--- src/rtl/parking_pkg.sv ---
// Shared definitions for the parking gate blocks: gate FSM states and
// default filter/timeout lengths used by counter and display logic too.
package parking_pkg;

  localparam int unsigned FILTER_CYCLES_DEF  = 500000;
  localparam int unsigned TIMEOUT_CYCLES_DEF = 100000000;

  typedef enum logic [3:0] {
    IDLE       = 4'd0,
    IN_A       = 4'd1,
    IN_AB      = 4'd2,
    IN_B       = 4'd3,
    OUT_B      = 4'd4,
    OUT_AB     = 4'd5,
    OUT_A      = 4'd6,
    WAIT_CLEAR = 4'd7,
    FAULT      = 4'd8
  } gate_state_e;

endpackage

--- src/rtl/gate_direction_fsm_if.sv ---
// Beam inputs and crossing outputs of one lane gate, bundled for the
// detector (slave) and whatever drives/observes it (master).
interface gate_direction_fsm_if;

  logic beam_a;
  logic beam_b;
  logic car_in;
  logic car_out;
  logic busy;
  logic fault;

  modport master (
    output beam_a, beam_b,
    input  car_in, car_out, busy, fault
  );

  modport slave (
    input  beam_a, beam_b,
    output car_in, car_out, busy, fault
  );

endinterface

--- src/rtl/beam_filter.sv ---
// Two-flop synchroniser followed by a stable-count filter for one raw beam;
// the filtered output only follows a value held for FILTER_CYCLES cycles.
module beam_filter
  import parking_pkg::*;
#(
    parameter int unsigned FILTER_CYCLES = FILTER_CYCLES_DEF
) (
    input  logic clk,
    input  logic reset,
    input  logic raw,
    output logic filt
);

  localparam int unsigned CW = $clog2(FILTER_CYCLES + 1);

  logic          sync1_q;
  logic          sync2_q;
  logic          filt_q, filt_d;
  logic [CW-1:0] cnt_q, cnt_d;

  // For a single bit, "differs from filt" restarts exactly when the
  // synchronised value changes, so no separate previous-value flop is kept.
  always_comb begin
    filt_d = filt_q;
    cnt_d  = '0;
    if (sync2_q != filt_q) begin
      if (cnt_q == CW'(FILTER_CYCLES - 1)) begin
        filt_d = sync2_q;
      end else begin
        cnt_d = cnt_q + 1'b1;
      end
    end
  end

  always_ff @(posedge clk or posedge reset) begin
    if (reset) begin
      sync1_q <= 1'b0;
      sync2_q <= 1'b0;
      filt_q  <= 1'b0;
      cnt_q   <= '0;
    end else begin
      sync1_q <= raw;
      sync2_q <= sync1_q;
      filt_q  <= filt_d;
      cnt_q   <= cnt_d;
    end
  end

  assign filt = filt_q;

endmodule

--- src/rtl/gate_direction_fsm.sv ---
// Lane gate direction detector: filters both beams, tracks the blocking
// sequence and emits one registered car_in/car_out pulse per crossing.
module gate_direction_fsm
  import parking_pkg::*;
#(
    parameter int unsigned FILTER_CYCLES  = FILTER_CYCLES_DEF,
    parameter int unsigned TIMEOUT_CYCLES = TIMEOUT_CYCLES_DEF
) (
    input  logic                  clk,
    input  logic                  reset,
    gate_direction_fsm_if.slave   gate
);

  localparam int unsigned DW = (TIMEOUT_CYCLES > 1) ? $clog2(TIMEOUT_CYCLES) : 1;

  logic          fa;
  logic          fb;
  logic [1:0]    ab;
  logic          timeout;
  gate_state_e   state_q, state_d;
  logic [DW-1:0] dwell_q, dwell_d;
  logic          pend_in_q, pend_in_d;
  logic          pend_out_q, pend_out_d;
  logic          car_in_q, car_out_q, busy_q, fault_q;

  beam_filter #(.FILTER_CYCLES(FILTER_CYCLES)) u_filt_a (
    .clk   (clk),
    .reset (reset),
    .raw   (gate.beam_a),
    .filt  (fa)
  );

  beam_filter #(.FILTER_CYCLES(FILTER_CYCLES)) u_filt_b (
    .clk   (clk),
    .reset (reset),
    .raw   (gate.beam_b),
    .filt  (fb)
  );

  assign ab = {fa, fb};

  always_comb begin
    timeout = (state_q != IDLE) && (state_q != FAULT) &&
              (dwell_q == DW'(TIMEOUT_CYCLES - 1));
    state_d = state_q;
    case (state_q)
      IDLE: case (ab)
        2'b10:   state_d = IN_A;
        2'b01:   state_d = OUT_B;
        2'b11:   state_d = WAIT_CLEAR;
        default: ;
      endcase
      IN_A: case (ab)
        2'b11:   state_d = IN_AB;
        2'b00:   state_d = IDLE;
        2'b01:   state_d = WAIT_CLEAR;
        default: ;
      endcase
      IN_AB: case (ab)
        2'b01:   state_d = IN_B;
        2'b10:   state_d = IN_A;
        2'b00:   state_d = WAIT_CLEAR;
        default: ;
      endcase
      IN_B: case (ab)
        2'b00:   state_d = IDLE;
        2'b11:   state_d = IN_AB;
        2'b10:   state_d = WAIT_CLEAR;
        default: ;
      endcase
      OUT_B: case (ab)
        2'b11:   state_d = OUT_AB;
        2'b00:   state_d = IDLE;
        2'b10:   state_d = WAIT_CLEAR;
        default: ;
      endcase
      OUT_AB: case (ab)
        2'b10:   state_d = OUT_A;
        2'b01:   state_d = OUT_B;
        2'b00:   state_d = WAIT_CLEAR;
        default: ;
      endcase
      OUT_A: case (ab)
        2'b00:   state_d = IDLE;
        2'b11:   state_d = OUT_AB;
        2'b01:   state_d = WAIT_CLEAR;
        default: ;
      endcase
      WAIT_CLEAR, FAULT: if (ab == 2'b00) state_d = IDLE;
      default: state_d = IDLE;
    endcase
    if (timeout) state_d = FAULT;
  end

  // Completion is flagged on the transition into IDLE and released one
  // cycle later, so pulses trail the state register like busy and fault.
  always_comb begin
    dwell_d    = dwell_q;
    pend_in_d  = (state_q == IN_B)  && (state_d == IDLE);
    pend_out_d = (state_q == OUT_A) && (state_d == IDLE);
    if (state_d != state_q) begin
      dwell_d = '0;
    end else if ((state_q != IDLE) && (state_q != FAULT)) begin
      dwell_d = dwell_q + 1'b1;
    end
  end

  always_ff @(posedge clk or posedge reset) begin
    if (reset) begin
      state_q    <= IDLE;
      dwell_q    <= '0;
      pend_in_q  <= 1'b0;
      pend_out_q <= 1'b0;
      car_in_q   <= 1'b0;
      car_out_q  <= 1'b0;
      busy_q     <= 1'b0;
      fault_q    <= 1'b0;
    end else begin
      state_q    <= state_d;
      dwell_q    <= dwell_d;
      pend_in_q  <= pend_in_d;
      pend_out_q <= pend_out_d;
      car_in_q   <= pend_in_q;
      car_out_q  <= pend_out_q;
      busy_q     <= (state_q != IDLE);
      fault_q    <= (state_q == FAULT);
    end
  end

  assign gate.car_in  = car_in_q;
  assign gate.car_out = car_out_q;
  assign gate.busy    = busy_q;
  assign gate.fault   = fault_q;

endmodule
--- src/flat_wrapper.sv ---
// flat-port wrapper written by rule: the top's interface ports become plain ports
module gate_direction_fsm_flat import parking_pkg::*;
#(
    parameter int unsigned FILTER_CYCLES  = FILTER_CYCLES_DEF,
    parameter int unsigned TIMEOUT_CYCLES = TIMEOUT_CYCLES_DEF
)
  (clk, reset, gate_beam_a, gate_beam_b, gate_car_in, gate_car_out, gate_busy, gate_fault);
  gate_direction_fsm_if gate_i ();
  input  logic clk;
  input  logic reset;
  input wire logic [$bits(gate_i.beam_a)-1:0] gate_beam_a;
  input wire logic [$bits(gate_i.beam_b)-1:0] gate_beam_b;
  output wire logic [$bits(gate_i.car_in)-1:0] gate_car_in;
  output wire logic [$bits(gate_i.car_out)-1:0] gate_car_out;
  output wire logic [$bits(gate_i.busy)-1:0] gate_busy;
  output wire logic [$bits(gate_i.fault)-1:0] gate_fault;
  assign gate_i.beam_a = gate_beam_a;
  assign gate_i.beam_b = gate_beam_b;
  assign gate_car_in = gate_i.car_in;
  assign gate_car_out = gate_i.car_out;
  assign gate_busy = gate_i.busy;
  assign gate_fault = gate_i.fault;
  gate_direction_fsm #(.FILTER_CYCLES(FILTER_CYCLES), .TIMEOUT_CYCLES(TIMEOUT_CYCLES)) u_core (.clk(clk), .reset(reset), .gate(gate_i));
endmodule
--- config.mk ---
export PLATFORM = ihp-sg13g2
export DESIGN_NAME = gate_direction_fsm_flat
export DESIGN_NICKNAME = d
export VERILOG_FILES = /design/src/rtl/parking_pkg.sv /design/src/rtl/gate_direction_fsm_if.sv /design/src/rtl/beam_filter.sv /design/src/rtl/gate_direction_fsm.sv /design/src/flat_wrapper.sv
export SDC_FILE = /design/constraint.sdc
export NUM_CORES = 1
export LEC_CHECK = 0
export ABC_AREA = 0
export BUFFER_PORTS_ARGS = -buffer_cell sg13g2_buf_2
export CORE_MARGIN = 20
export CORE_UTILIZATION = 58
export DETAILED_ROUTE_END_ITERATION = 8
export PLACE_DENSITY = 0.79
export SETUP_SLACK_MARGIN = 0.4
export SYNTH_ARGS = -nofsm -noshare
export SYNTH_HDL_FRONTEND = slang
export SYNTH_HIERARCHICAL = 1
export SYNTH_SLANG_ARGS = --single-unit
--- constraint.sdc ---
create_clock -name clk -period 3.2 [get_ports clk]
set_input_delay 0.8 -clock clk [delete_from_list [all_inputs] [get_ports clk]]
set_output_delay 0.8 -clock clk [all_outputs]
set_load 0.02 [all_outputs]
==> Word-level counts from Yosys, hierarchy flattened <==
Index checks and enable logic that the tools add are counted.
{ "word_totals": {"ramBits": 0, "regBits": 81, "memories": 0, "inputBits": 4, "latch_bits": 0, "output_inout_bits": 4, "mem_bits_ro": 0} }
{ "classes": {"div_mod_pow": 0, "n_reduce_logical": 12, "multipliers": 0, "n_bitwise": 0, "muxes": 16, "shifts": 0, "n_addsub": 3, "magnitude_cmp": 0, "eq_ne": 18} }
{ "op_table": {"columns": ["cell", "n"], "rows": [
  ["case mux 4 bit (3 select lines)", 7],
  ["two-way mux 19 bit", 4],
  ["two-way mux 27 bit", 2],
  ["adder 19 x 1 -> 19 bit, second input constant", 2],
  ["== test 19 bit, second input constant", 2],
  ["case mux 4 bit (8 select lines)", 1],
  ["adder 27 x 1 -> 27 bit, second input constant", 1],
  ["== test 27 bit, second input constant", 1],
  ["== test 4 x 3 -> 1 bit, second input constant", 4],
  ["== test 4 x 2 -> 1 bit, second input constant", 2],
  ["logical NOT 4 bit", 2],
  ["two-way mux 4 bit", 2],
  ["== test 2 bit, second input constant", 2],
  ["== test 4 x 1 -> 1 bit, second input constant", 1],
  ["== test 4 bit, second input constant", 1],
  ["logical AND 1 bit", 4],
  ["inequality test 4 bit", 1],
  ["inequality test 4 bit, second input constant", 1],
  ["AND reduction 2 bit", 2],
  ["nonzero test 4 bit", 1],
  ["== test 2 x 1 -> 1 bit, second input constant", 1],
  ["logical NOT 2 bit", 1],
  ["inequality test 1 bit", 2],
  ["nonzero test 2 bit", 1],
  ["OR reduction 2 bit", 1]
]} }

==> Depth between registers and ports, before layout <==
Gate-level depths: netlist (run 1).
{ "depth": {"ltp_word": 6, "ltp_mapped": 9, "depth_no_buf": 6} }

==> Cells and area by module <==
Netlist (run 1), hierarchy kept.
{ "modules_own_cells": {"columns": ["module", "seq_area_each_um2", "cells_each", "area_per_inst_um2", "n_inst"], "rows": [
  ["gate_direction_fsm", 1812.6, 207, 3902.6, 1],
  ["beam_filter", 1077.8, 103, 1921.4, 2]
]} }

==> Least setup slack after synthesis (run 1) <==
OpenSTA, ideal clock, no wires.
{ "synth_path": {"kind": "reg2reg", "startpoint": "register u_core.dwell_q[1]", "endpoint": "register u_core.dwell_q[6]", "setup_time_ps": 136, "n_path_buf": 3, "path_stages_with_launch": 10, "slack_ps": 1640, "t_arrival_ps": 1424, "path_cell_list": "dfrbpq_1 nand4_1 nor3_2 and2_1 buf_8 and2_1 a221oi_1 buf_2 buf_1 nor4_2"} }
{ "synth_via": {"elab_chain_cells": 5, "elab_cells_between_ends": 8, "cone_classes": "1 x add/sub; 2 x eq/ne; 3 x mux; 2 x reduce/logical"} }
{ "synth_lines": {"columns": ["element", "line_no", "rtl"], "rows": [
  ["from (decl)", "gate_direction_fsm.sv:21", "logic [DW-1:0] dwell_q, dwell_d;"],
  ["from (signal assigned)", "gate_direction_fsm.sv:120", "dwell_q <= dwell_d;"],
  ["branches (longest 5 deep; another with adder 27 x 1 -> 27 bit)", null, null]
]} }
Several ways; the timed one is not identified. The select of a mux whose other input is x is not followed.
A chain may end at the register's enable or synchronous reset.

==> Worst setup path after layout (run 1) <==
{ "layout_path": {"startpoint": "register u_core.dwell_q[1]", "endpoint": "register u_core.dwell_q[10]"} }
{ "layout_via": {"elab_chain_cells": 5, "elab_cells_between_ends": 8, "cone_classes": "1 x add/sub; 2 x eq/ne; 3 x mux; 2 x reduce/logical"} }
{ "layout_lines": {"columns": ["element", "line_no", "rtl"], "rows": [
  ["== test 27 bit *", "gate_direction_fsm.sv:44", "(dwell_q == DW'(TIMEOUT_CYCLES - 1));"],
  ["logical AND 1 bit *", "gate_direction_fsm.sv:43", "timeout = (state_q != IDLE) && (state_q != FAULT) &&"],
  ["two-way mux 4 bit *", "gate_direction_fsm.sv:92", "if (timeout) state_d = FAULT;"],
  ["named net u_core.state_d[1]", "gate_direction_fsm.sv:20", "gate_state_e state_q, state_d;"],
  ["inequality test 4 bit *", "gate_direction_fsm.sv:101", "if (state_d != state_q) begin"],
  ["two-way mux 27 bit or nonzero test 2 bit (tied branches)", null, null]
]} }
The timed path passes the listed nets; every way through them passes the cells marked *. The select of a mux whose other input is x is not followed.

==> results.sh, run 1 <==
export IMPL_power_frac_comb_pct=1.4
export IMPL_vdd_drop_max_uv=3355
export IMPL_yosysWarnings=6
export IMPL_yosysSeqAreaShare_pct=51.23
export IMPL_die_area_sq_um=24200
export IMPL_violations="max-fanout violations"
export IMPL_synth_largest_area_cell="dfrbpq_1"
export IMPL_syn_area_sq_um=7746
export IMPL_insertion_delay_ns=0.34
export IMPL_diodes=0
export IMPL_path_cells="nand4_1 -> nor3_2 -> and2_1 -> a221oi_1 -> xor2_1 -> buf_1 -> buf_1 -> nor4_2"
export IMPL_place_ws_ns=1.176
export IMPL_wl_metal3_mm=4.794
export IMPL_p_seq_share_pct=66.4
export IMPL_syn_num_nets=417
export IMPL_p_per_area_nw_per_um2=251.5
export IMPL_crit_required_ns=3.41
export IMPL_hold_viol=0
export IMPL_gp_congestion=0.4592
export IMPL_hp_class="reg2reg"
export IMPL_worstMarginPinSlew_ns=0.4105
export IMPL_grt_util_all_layers_pct=6.669
export IMPL_switching_power_mw=0.3030
export IMPL_ys_ff_latch=81
export IMPL_grt_max_degree=17
export IMPL_layout_drive_gt1_share_pct=10.82
export IMPL_critical_path_top_delay_family="simple AND/OR/NAND/NOR gates"
export IMPL_fp_coreArea_sq_um=12630
export IMPL_area_growth_syn_to_layout_pct=6.606
export IMPL_r2r_setup_slack_ns=1.12
export IMPL_die_y_um=155.6
export IMPL_holdBufCountCts=0
export IMPL_io_buffer_count=7
export IMPL_dp_cells=430
export IMPL_drc=0
export IMPL_placed_cell_area_sq_um=7784
export IMPL_max_freq_mhz=480.8
export IMPL_cap_violations=0
export IMPL_wl_metal2_mm=6.044
export IMPL_r2r_start="u_core/dwell_q[1]"
export IMPL_yosysTopAreaCellShare_pct=51.23
export IMPL_metal4WireLength_um=275
export IMPL_cts_setup_buffers=0
export IMPL_critPathKind="reg2reg"
export IMPL_layout_cells_non_filler=462
export IMPL_viasPerCell=6.617
export IMPL_holdWs_ns=0.1935
export IMPL_r2r_cells=8
export IMPL_clk_pin_slew_ns=0.04
export IMPL_crit_path_max_fanout=8
export IMPL_syn_area_per_cell_sq_um=18.75
export IMPL_hpwlAfterDp_mm=7.824
export IMPL_tritoncts_num_buffers=17
export IMPL_period_minus_slack_ns=2.080
export IMPL_synth_top_cells_by_count="81 x dfrbpq_1, 35 x xor2_1, 34 x nor2_1"
export IMPL_worstReg2RegEnd="u_core/dwell_q[10]"
export IMPL_fp_dieW_um=155.6
export IMPL_power_share_clock_pct=32.2
export IMPL_synth_cells=413
export IMPL_clock_sinks=81
export IMPL_firstDrtPassIters=4
export IMPL_fin_setup_tns_ns=0
export IMPL_critPathBufInv=2
export IMPL_design_area_sq_um=8257
export IMPL_rsz0062_at_grt="false"
export IMPL_arrival_ns=2.29
export IMPL_cpMostUsedCell="buf_1"
export IMPL_routed_wl_mm=11.11
export IMPL_vias=3057
export IMPL_synth_comb_area_leader="simple AND/OR/NAND/NOR gates"
export IMPL_drtIter0Drc=118
export IMPL_grt_pass1_vias=3215
export IMPL_synth_xor_area_share_pct=10.12
export IMPL_tritoncts="built"
export IMPL_yosys_area_share_simple_pct=28.11
export IMPL_crit_slowest_cell="buf_1"
export IMPL_cp_startpoint="u_core/dwell_q[1]"
export IMPL_clock_path_buffers=2
export IMPL_io_pin_count=8
export IMPL_grt_overflow=0
export IMPL_status="complete, but fails checks"
export IMPL_crit_path_end_kind="flip-flop"
export IMPL_synth_distinct_cells=33
export IMPL_post_cts_resized=0
export IMPL_cp_depth=8
export IMPL_finalPower_mw=2.077
export IMPL_synth_mux_area_share_pct=1.171
export IMPL_synth_area_leaders="dfrbpq_1 51%, xor2_1 6.6%, nor4_2 5.6%"
export IMPL_fin_util_pct=65.39
export IMPL_drv_slew=0
export IMPL_antenna_left=0
export IMPL_ys_flop_type="dfrbpq_1"
export IMPL_timing_final_ws_setup_ns=1.120
export IMPL_htreeDepth=4
export IMPL_num_rows=29
export IMPL_yosysMostFrequentCell="dfrbpq_1"
export IMPL_finalCritPeriodShare_pct=65.00
export IMPL_detail_route_wl_per_cell_um=24.06
export IMPL_setup_viol=0
export IMPL_clock_skew_ns=0.004035
export IMPL_root_buffer="buf_4"
export IMPL_crit_path_end="u_core/dwell_q[10]"
export IMPL_grt_antenna_before_repair=0
export IMPL_cpPeakStageDelay_ns=0.28
export IMPL_initial_core_util_pct=61.34
export IMPL_drv_fanout=1
export IMPL_synth_compound_area_share_pct=5.105
export IMPL_grt_pass1_wl_mm=18.75
export IMPL_p_sw_share_pct=14.59
export IMPL_max_slew_margin_pct=83.63
export IMPL_critPathLaunchType="flip-flop"
export IMPL_nNetsFinal=453
export IMPL_taps=0
export IMPL_p_int_mw=1.773
export IMPL_power_leakage_nw=318.0
==> layer usage <==
| metal | GRT usage, % | part of all wire [%] |
|---|---|---|
| Metal5 | 0 | 0 |
| Metal4 | 0 | 2.5 |
| Metal3 | 10.52 | 43 |
| Metal2 | 16.92 | 54 |
==> kinds of logic after synthesis <==
| family | Yosys count |
|---|---|
| and+or+nand+nor | 199 |
| DFF | 81 |
| xor gates and xnor gates | 54 |
| AOI/OAI and AO/OA | 38 |
| buffers and inverters | 36 |
| muxes | 5 |
==> registers in the layout, summed over array words and instances (netlist names) <==
| signal | flops |
|---|---|
| u_core/u_filt_a/cnt_q | 19 |
| u_core/dwell_q | 27 |
| u_core/u_filt_b/cnt_q | 19 |
| u_core/gate.busy | 1 |
| u_core/u_filt_a/sync1_q | 1 |
| u_core/gate.fault | 1 |
| u_core/u_filt_b/filt | 1 |
| u_core/u_filt_b/sync2_q | 1 |
| u_core/u_filt_a/filt | 1 |
| u_core/u_filt_a/sync2_q | 1 |
| u_core/pend_in_q | 1 |
| u_core/pend_out_q | 1 |
| u_core/gate.car_in | 1 |
| u_core/u_filt_b/sync1_q | 1 |
| u_core/state_q | 4 |
| u_core/gate.car_out | 1 |
==> worst min-delay path by stage <==
| stage | endpoint | depth (start not counted) | from |
|---|---|---|---|
| 5_1_grt | u_core/gate.car_in | 0 | u_core/pend_in_q |
| 6_report | u_core/gate.car_out | 0 | u_core/pend_out_q |
| 3_5_place_dp | u_core/gate.car_out | 0 | u_core/pend_out_q |
| 3_3_place_gp | u_core/u_filt_b/sync2_q | 0 | u_core/u_filt_b/sync1_q |
| 2_1_floorplan | u_core/gate.car_in | 0 | u_core/pend_in_q |
| 4_1_cts | u_core/gate.car_out | 0 | u_core/pend_out_q |
==> power by group through the flow <==
stage	clock (mW)	sequential [mW]	combinational [mW]
3_3_place_gp	0	1.39	0.0271
6_report	0.669	1.38	0.0282
2_1_floorplan	0	1.39	0.0184
5_1_grt	0.722	1.38	0.0319
4_1_cts	0.680	1.38	0.0285
3_5_place_dp	0	1.39	0.0283
==> cells in the final DEF, fill, tap and decap left out <==
cell / Yosys / layout
nor2b_1: 10 / 10
a221oi_1: 4 / 4
xor2_1: 35 / 35
buf_8: 5 / 16
buf_2: 5 / 7
nand3_1: 19 / 19
o21ai_1: 14 / 14
nand4_1: 17 / 17
and4_2: 2 / 2
nand2_1: 26 / 26
nand2b_1: 6 / 6
nor4_2: 20 / 20
or3_1: 9 / 9
a21oi_1: 10 / 10
and2_1: 11 / 11
nor4_1: 11 / 11
and4_1: 12 / 12
or2_1: 2 / 2
and3_2: 1 / 1
a22oi_1: 4 / 4
a21o_1: 6 / 6
buf_4: 1 / 1
nor3_2: 2 / 2
or4_1: 2 / 2
xnor2_1: 19 / 19
nor2_1: 34 / 34
mux2_1: 5 / 5
buf_1: 9 / 30
dfrbpq_1: 81 / 81
nor3_1: 6 / 6
or3_2: 1 / 1
inv_1: 16 / 31
and3_1: 8 / 8
==> final cells by class <==
type / count / area, sq um
inverter: 16 / 87.09
fill: 587 / 4371
sequential: 81 / 3968
clock buffer: 17 / 391.9
timing repair buffer: 37 / 281.2
clock inverter: 15 / 81.65
multi-input combinational: 296 / 3447
Note: power is estimated with default switching activity, not from simulation.
==> run 2: changes to the inputs <==
- ABC_AREA: 0 -> 1
- CORE_UTILIZATION: 58 -> 56
- clock period: 3.2 -> 1.8 ns (I/O delays scaled with it)
==> run 2 against run 1 <==
The run still ends with max-fanout violations unresolved. Combinational power is 100% higher. Sequential power is 78% higher. Worst hold slack better by 0.0021 ns. Flip-flop and latch count stayed put. Clock power is 76% higher. Highest routed layer unchanged.
==> results.sh, run 2 <==
export IMPL_grt_util_all_layers_pct=7.243
export IMPL_antenna_left=0
export IMPL_power_frac_comb_pct=1.5
export IMPL_setup_viol=0
export IMPL_cpMostUsedCell="buf_1"
export IMPL_power_leakage_nw=297.3
export IMPL_worstMarginPinSlew_ns=0.2486
export IMPL_final_cell_mix="103 x buf_1, 80 x inv_1, 69 x nor2_1"
export IMPL_arrival_ns=1.83
export IMPL_syn_area_sq_um=7700
export IMPL_crit_path_max_fanout=7
export IMPL_synth_top_cells_by_count="92 x nor2_1, 81 x dfrbpq_1, 73 x inv_1"
export IMPL_diodes=0
export IMPL_critPathLaunchType="flip-flop"
export IMPL_syn_num_nets=515
export IMPL_switching_power_mw=0.5346
export IMPL_status="complete, but fails checks"
export IMPL_grt_overflow=0
export IMPL_reg_top3="u_core/dwell_q: 27 flops, u_core/u_filt_a/cnt_q: 19 flops, u_core/u_filt_b/cnt_q: 19 flops"
export IMPL_final_common_cell="buf_1"
export IMPL_yosysSeqAreaShare_pct=51.53
export IMPL_synth_cells=511
export IMPL_max_slew_margin_pct=90.09
export IMPL_tritoncts="built"
export IMPL_timing_final_ws_setup_ns=0.1785
export IMPL_largest_register_ffs=27
export IMPL_finalCritPeriodShare_pct=90.08
export IMPL_io_pin_count=8
export IMPL_htreeDepth=4
export IMPL_p_sw_share_pct=14.48
export IMPL_rsz0062_at_grt="true"
export IMPL_grt_max_degree=17
export IMPL_fp_coreArea_sq_um=13230
export IMPL_routed_wl_mm=13.74
export IMPL_crit_slowest_cell="dfrbpq_2"
export IMPL_critPathKind="reg2reg"
export IMPL_detail_route_wl_per_cell_um=20.59
export IMPL_power_share_clock_pct=32.0
export IMPL_synth_largest_area_cell="dfrbpq_1"
export IMPL_clock_sinks=81
export IMPL_gp_congestion=0.5065
export IMPL_crit_path_end_kind="flip-flop"
export IMPL_fp_dieW_um=157.3
export IMPL_insertion_delay_ns=0.34
export IMPL_r2r_setup_slack_ns=0.18
export IMPL_hold_viol=0
export IMPL_tritoncts_num_buffers=17
export IMPL_violations="max-fanout violations"
export IMPL_vdd_drop_max_uv=3649
export IMPL_drtIter0Drc=240
export IMPL_regMostFlops="u_core/dwell_q"
export IMPL_nNetsFinal=658
export IMPL_vias=3879
export IMPL_ys_flop_type="dfrbpq_1"
export IMPL_grt_pass1_wl_mm=21.02
export IMPL_p_per_area_nw_per_um2=387.0
export IMPL_clk_pin_slew_ns=0.03
export IMPL_die_y_um=157.3
export IMPL_fin_setup_tns_ns=0
export IMPL_die_area_sq_um=24730
export IMPL_grt_pass1_vias=3715
export IMPL_io_buffer_count=7
export IMPL_drv_slew=0
export IMPL_yosysTopAreaCellShare_pct=51.53
export IMPL_design_area_sq_um=9536
export IMPL_num_rows=30
export IMPL_grt_antenna_before_repair=0
export IMPL_synth_distinct_cells=30
export IMPL_layout_drive_gt1_share_pct=28.79
export IMPL_hpwlAfterDp_mm=8.187
export IMPL_clock_path_buffers=2
export IMPL_num_fill_cells=553
export IMPL_initial_core_util_pct=58.22
export IMPL_yosysMostFrequentCell="nor2_1"
export IMPL_fin_util_pct=72.10
export IMPL_ys_ff_latch=81
export IMPL_syn_area_per_cell_sq_um=15.07
export IMPL_firstDrtPassIters=5
export IMPL_max_freq_mhz=616.7
export IMPL_crit_required_ns=2.00
export IMPL_hp_class="reg2reg"
export IMPL_drv_fanout=1
export IMPL_taps=0
export IMPL_cpPeakStageDelay_ns=0.21
export IMPL_place_ws_ns=0.09706
export IMPL_period_minus_slack_ns=1.622
export IMPL_clock_skew_ns=0.005861
export IMPL_cap_violations=0
export IMPL_path_cells="buf_2 -> buf_1 -> nor2_2 -> nor2_1 -> nand3_1 -> buf_4 -> buf_1 -> nand2_2 -> nand2_1 -> nand2_1 -> nor2_2 -> nand2_2 -> buf_8 -> buf_1 -> nor3_2"
export IMPL_area_growth_syn_to_layout_pct=23.85
export IMPL_p_seq_share_pct=66.5
export IMPL_synth_area_leaders="dfrbpq_1 52%, nor2_1 8.7%, nand2_1 6.8%"
export IMPL_holdWs_ns=0.1956
export IMPL_viasPerCell=5.816
export IMPL_root_buffer="buf_4"
export IMPL_yosysWarnings=6
export IMPL_p_int_mw=3.156
export IMPL_holdBufCountCts=0
export IMPL_placed_cell_area_sq_um=7831
export IMPL_drc=0
## run 2: changes by cell type after synthesis, moves of 9 or more
cell     delta
nand2_2    +13
nor2_1     +58
nand2_1    +46
o21ai_1    -10
nor4_2     -19
inv_1      +57
and4_1     -12
nor3_2     +18
nor3_1     +34
nor2_2     +11
xor2_1     -30
or3_1       -9
xnor2_1    -11
## run 2: worst paths after layout
kind                                   startpoint             endpoint  cells after the start
max in group asynchronous                   reset   u_core/dwell_q[21]                      4
min in group asynchronous                   reset    u_core/dwell_q[1]                      2
worst min-delay path            u_core/pend_out_q  u_core/gate.car_out                      0
worst max-delay path            u_core/state_q[2]    u_core/dwell_q[4]                     15
worst max register to register  u_core/state_q[2]    u_core/dwell_q[4]                     15
worst min register to register  u_core/pend_out_q  u_core/gate.car_out                      0
## run 2: critical path: cells and delay by family (launching register included)
family / cells / cell delay [ns]
AND/OR/NAND/NOR: 9 / 0.70
flip-flops: 1 / 0.21
buffers and inverters: 6 / 0.57
## run 2: through the flow
stage	instances	power (mW)
after floorplan	511	2.509
after global placement	530	2.525
after detailed placement	530	2.528
final	667	3.691
after global routing	667	3.795
after CTS	636	3.707
## run 2: power groups by stage
stage          registers (mW)  clock network, mW  logic [mW]
2_1_floorplan            2.47                  0      0.0346
3_3_place_gp             2.47                  0      0.0505
3_5_place_dp             2.48                  0      0.0522
4_1_cts                  2.45               1.20      0.0544
5_1_grt                  2.45               1.28      0.0624
6_report                 2.45               1.18      0.0564
## run 2: repair_timing
item	in CTS	in global routing
setup buffers	74	31
pin swaps	34	46
resized for setup	47	67
setup endpoints to repair	38	48
## run 2: final cells by class
type	instances	area (sq um)	area share, %
clock inverters	15	81.65	0.8562
flip-flops and latches	81	3997	41.91
inverters	82	517.1	5.422
multi-input cells	340	3417	35.83
clock buffers	17	391.9	4.110
repair buffers	132	1132	11.87
## run 2: metal layers
layer / part of all wire, % / global-route usage (%) / wire (um) / up-vias
Metal2: 56 / 19.45 / 7729 / 1750
Metal1: - / - / - / 1983
Metal5: 0 / 0 / 0 / -
Metal3: 38 / 10.21 / 5187 / 146
Metal4: 6.0 / 0.4887 / 818 / 0
## run 2: cells by family after synthesis
logic type / count (synthesis) / share of synthesized area [%]
multiplexers: 2 / 0.4713
AO/OA/AOI/OAI: 17 / 2.215
buffers and inverters: 90 / 7.493
XOR/XNOR: 13 / 2.451
AND/OR/NAND/NOR: 308 / 35.84
flip-flops: 81 / 51.53
==> run 3: changes to the inputs <==
- CORE_UTILIZATION: 56 -> 58
- REMOVE_ABC_BUFFERS: unset -> 1
- SLEW_MARGIN: unset -> 20
- clock period: 1.8 -> 2.1 ns (I/O delays scaled with it)
==> run 3 against run 2 <==
The flow still finishes with violations (max-fanout violations). Global-route usage down 0.41 points. Sequential share of layout area up 4.3 points. Power down 14%. Utilization down 3.4 points. Worst setup slack better by 0.29 ns. First-iteration DRC count down 10%. Clock power down 14%. Maximum frequency down 0.35%. Critical endpoint is now u_core/dwell_q[18].
==> results.sh, run 3 (same netlist as run 2, synthesis figures left out) <==
export IMPL_viasPerCell=5.925
export IMPL_htreeDepth=4
export IMPL_grt_pass1_wl_mm=19.02
export IMPL_antenna_left=0
export IMPL_area_growth_syn_to_layout_pct=12.13
export IMPL_grt_pass1_vias=3321
export IMPL_status="complete, but fails checks"
export IMPL_crit_slowest_cell="dfrbpq_2"
export IMPL_path_cells="inv_2 -> nor2_2 -> buf_1 -> nand3_1 -> inv_1 -> nor2_1 -> nand2_1 -> nand2_1 -> nand2_1 -> nand3_1 -> a21oi_2 -> nand2_2 -> buf_8 -> inv_1 -> and3_1"
export IMPL_setup_viol=0
export IMPL_critical_path_top_delay_family="simple AND/OR/NAND/NOR gates"
export IMPL_hpwlAfterDp_mm=8.463
export IMPL_firstDrtPassIters=5
export IMPL_routed_wl_mm=11.82
export IMPL_finalCritPeriodShare_pct=77.48
export IMPL_layout_cells_non_filler=597
export IMPL_finalPower_mw=3.159
export IMPL_grt_overflow=0
export IMPL_gp_congestion=0.4740
export IMPL_power_share_clock_pct=32.1
export IMPL_p_sw_share_pct=14.45
export IMPL_clk_pin_slew_ns=0.04
export IMPL_grt_util_all_layers_pct=6.830
export IMPL_arrival_ns=1.85
export IMPL_drc=0
export IMPL_busiest_layer="Metal2"
export IMPL_vdd_drop_max_uv=3696
export IMPL_cap_violations=0
export IMPL_holdBufCountCts=0
export IMPL_drtIter0Drc=216
export IMPL_worstMarginPinSlew_ns=0.2288
export IMPL_seqCellArea_sq_um=3986
export IMPL_regMostFlops="u_core/dwell_q"
export IMPL_p_int_mw=2.702
export IMPL_cpMostUsedCell="nand2_1"
export IMPL_detail_route_wl_per_cell_um=19.79
export IMPL_use_metal2_pct=18.33
export IMPL_critPathBufInv=5
export IMPL_rsz0062_at_grt="false"
export IMPL_vias=3537
export IMPL_p_per_area_nw_per_um2=365.9
export IMPL_critPathLaunchType="flip-flop"
export IMPL_initial_core_util_pct=61.23
export IMPL_clock_skew_ns=0.004816
export IMPL_final_common_cell="nor2_1"
export IMPL_tritoncts_num_buffers=17
export IMPL_drv_slew=0
export IMPL_p_seq_share_pct=66.5
export IMPL_nNetsFinal=588
export IMPL_final_cell_mix="91 x nor2_1, 87 x inv_1, 71 x nand2_1, 71 x dfrbpq_1, 45 x buf_1"
export IMPL_max_slew_margin_pct=90.87
export IMPL_insertion_delay_ns=0.34
export IMPL_fp_dieW_um=155.2
export IMPL_reg_top3="u_core/dwell_q: 27 flops, u_core/u_filt_a/cnt_q: 19 flops, u_core/u_filt_b/cnt_q: 19 flops"
export IMPL_die_area_sq_um=24090
export IMPL_multi_input_area_sq_um=3172
export IMPL_metal4_usage_pct=0.1344
export IMPL_hold_viol=0
export IMPL_layout_drive_gt1_share_pct=18.43
export IMPL_diodes=0
export IMPL_root_buffer="buf_4"
export IMPL_taps=0
export IMPL_cpPeakStageDelay_ns=0.21
export IMPL_crit_path_max_fanout=8
export IMPL_hp_class="reg2reg"
export IMPL_power_frac_comb_pct=1.4
export IMPL_grt_antenna_before_repair=0
export IMPL_clock_sinks=81
export IMPL_holdWs_ns=0.1929
export IMPL_clock_path_buffers=2
export IMPL_num_fill_cells=600
export IMPL_dp_cells=530
export IMPL_crit_required_ns=2.32
export IMPL_io_pin_count=8
export IMPL_violations="max-fanout violations"
export IMPL_io_buffer_count=7
export IMPL_num_rows=29
export IMPL_max_freq_mhz=614.6
export IMPL_power_leakage_nw=292.9
export IMPL_critPathKind="reg2reg"
export IMPL_period_minus_slack_ns=1.627
export IMPL_fp_coreArea_sq_um=12580
export IMPL_grt_use_metal3_pct=9.912
export IMPL_largest_register_ffs=27
export IMPL_tritoncts="built"
export IMPL_grt_max_degree=17
export IMPL_switching_power_mw=0.4567
export IMPL_die_y_um=155.2
export IMPL_fin_setup_tns_ns=0
export IMPL_crit_path_end_kind="flip-flop"
export IMPL_drv_fanout=1
-- run 3: cell count changes in the layout (fill, tap and decap cells not counted), sizes merged --
| cell | change |
|---|---|
| buf | -70 |
-- run 3: cell type report --
| class | instances | share of cell area [%] |
|---|---|---|
| Timing Repair Buffer | 62 | 5.989 |
| Inverter | 82 | 5.631 |
| Clock buffer | 17 | 4.539 |
| Sequential cell | 81 | 46.17 |
| Clock inverter | 15 | 0.9456 |
| Multi-Input combinational cell | 340 | 36.73 |
-- run 3: worst paths after layout --
check,cells past startpoint,slack [ns],end,start
worst min-delay path,0,0.19,u_core/u_filt_b/sync2_q,u_core/u_filt_b/sync1_q
max in group asynchronous,4,1.10,u_core/dwell_q[14],reset
worst min register to register,0,0.19,u_core/u_filt_b/sync2_q,u_core/u_filt_b/sync1_q
worst max-delay path,15,0.47,u_core/dwell_q[18],u_core/state_q[2]
min in group asynchronous,2,0.53,u_core/dwell_q[8],reset
worst max register to register,15,0.47,u_core/dwell_q[18],u_core/state_q[2]
-- run 3: stage by stage --
stage / utilization (%) / cell area (sq um) / worst slack, ns
2_1_floorplan: - / 7608 / 0.5105
3_3_place_gp: 62.17 / 7818 / 0.3914
3_5_place_dp: 62.17 / 7818 / 0.3219
4_1_cts: 66.24 / 8330 / 0.4114
5_1_grt: 68.66 / 8635 / 0.3408
6_report: 68.66 / 8635 / 0.4728
-- run 3: what timing repair did --
item / 4_1_cts / 5_1_grt
setup buffers: 4 / 31
resized for setup: 1 / 23
pin swaps: 3 / 17
endpoints found under the setup margin: 21 / 33
-- run 3: per-layer routing --
layer,vias to the layer above,routed length (um)
Metal4,5,558
Metal1,1845,-
Metal5,-,25
Metal2,1561,6501
Metal3,126,4731
-- run 3: worst reg2reg max path, stage by stage (launching register included) --
cell	delay, ns
dfrbpq_2	0.21
inv_2	0.06
nor2_2	0.11
buf_1	0.09
nand3_1	0.12
inv_1	0.07
nor2_1	0.04
nand2_1	0.03
nand2_1	0.06
nand2_1	0.06
nand3_1	0.10
a21oi_2	0.11
nand2_2	0.16
buf_8	0.12
inv_1	0.04
and3_1	0.11
-- run 3: power by group through the flow --
stage               sequential (mW)  clock, mW  combinational [mW]
floorplan                      2.12          0              0.0290
global route                   2.10       1.11              0.0509
global placement               2.12          0              0.0450
finish                         2.10       1.01              0.0454
detailed placement             2.12          0              0.0461
CTS                            2.10       1.04              0.0463
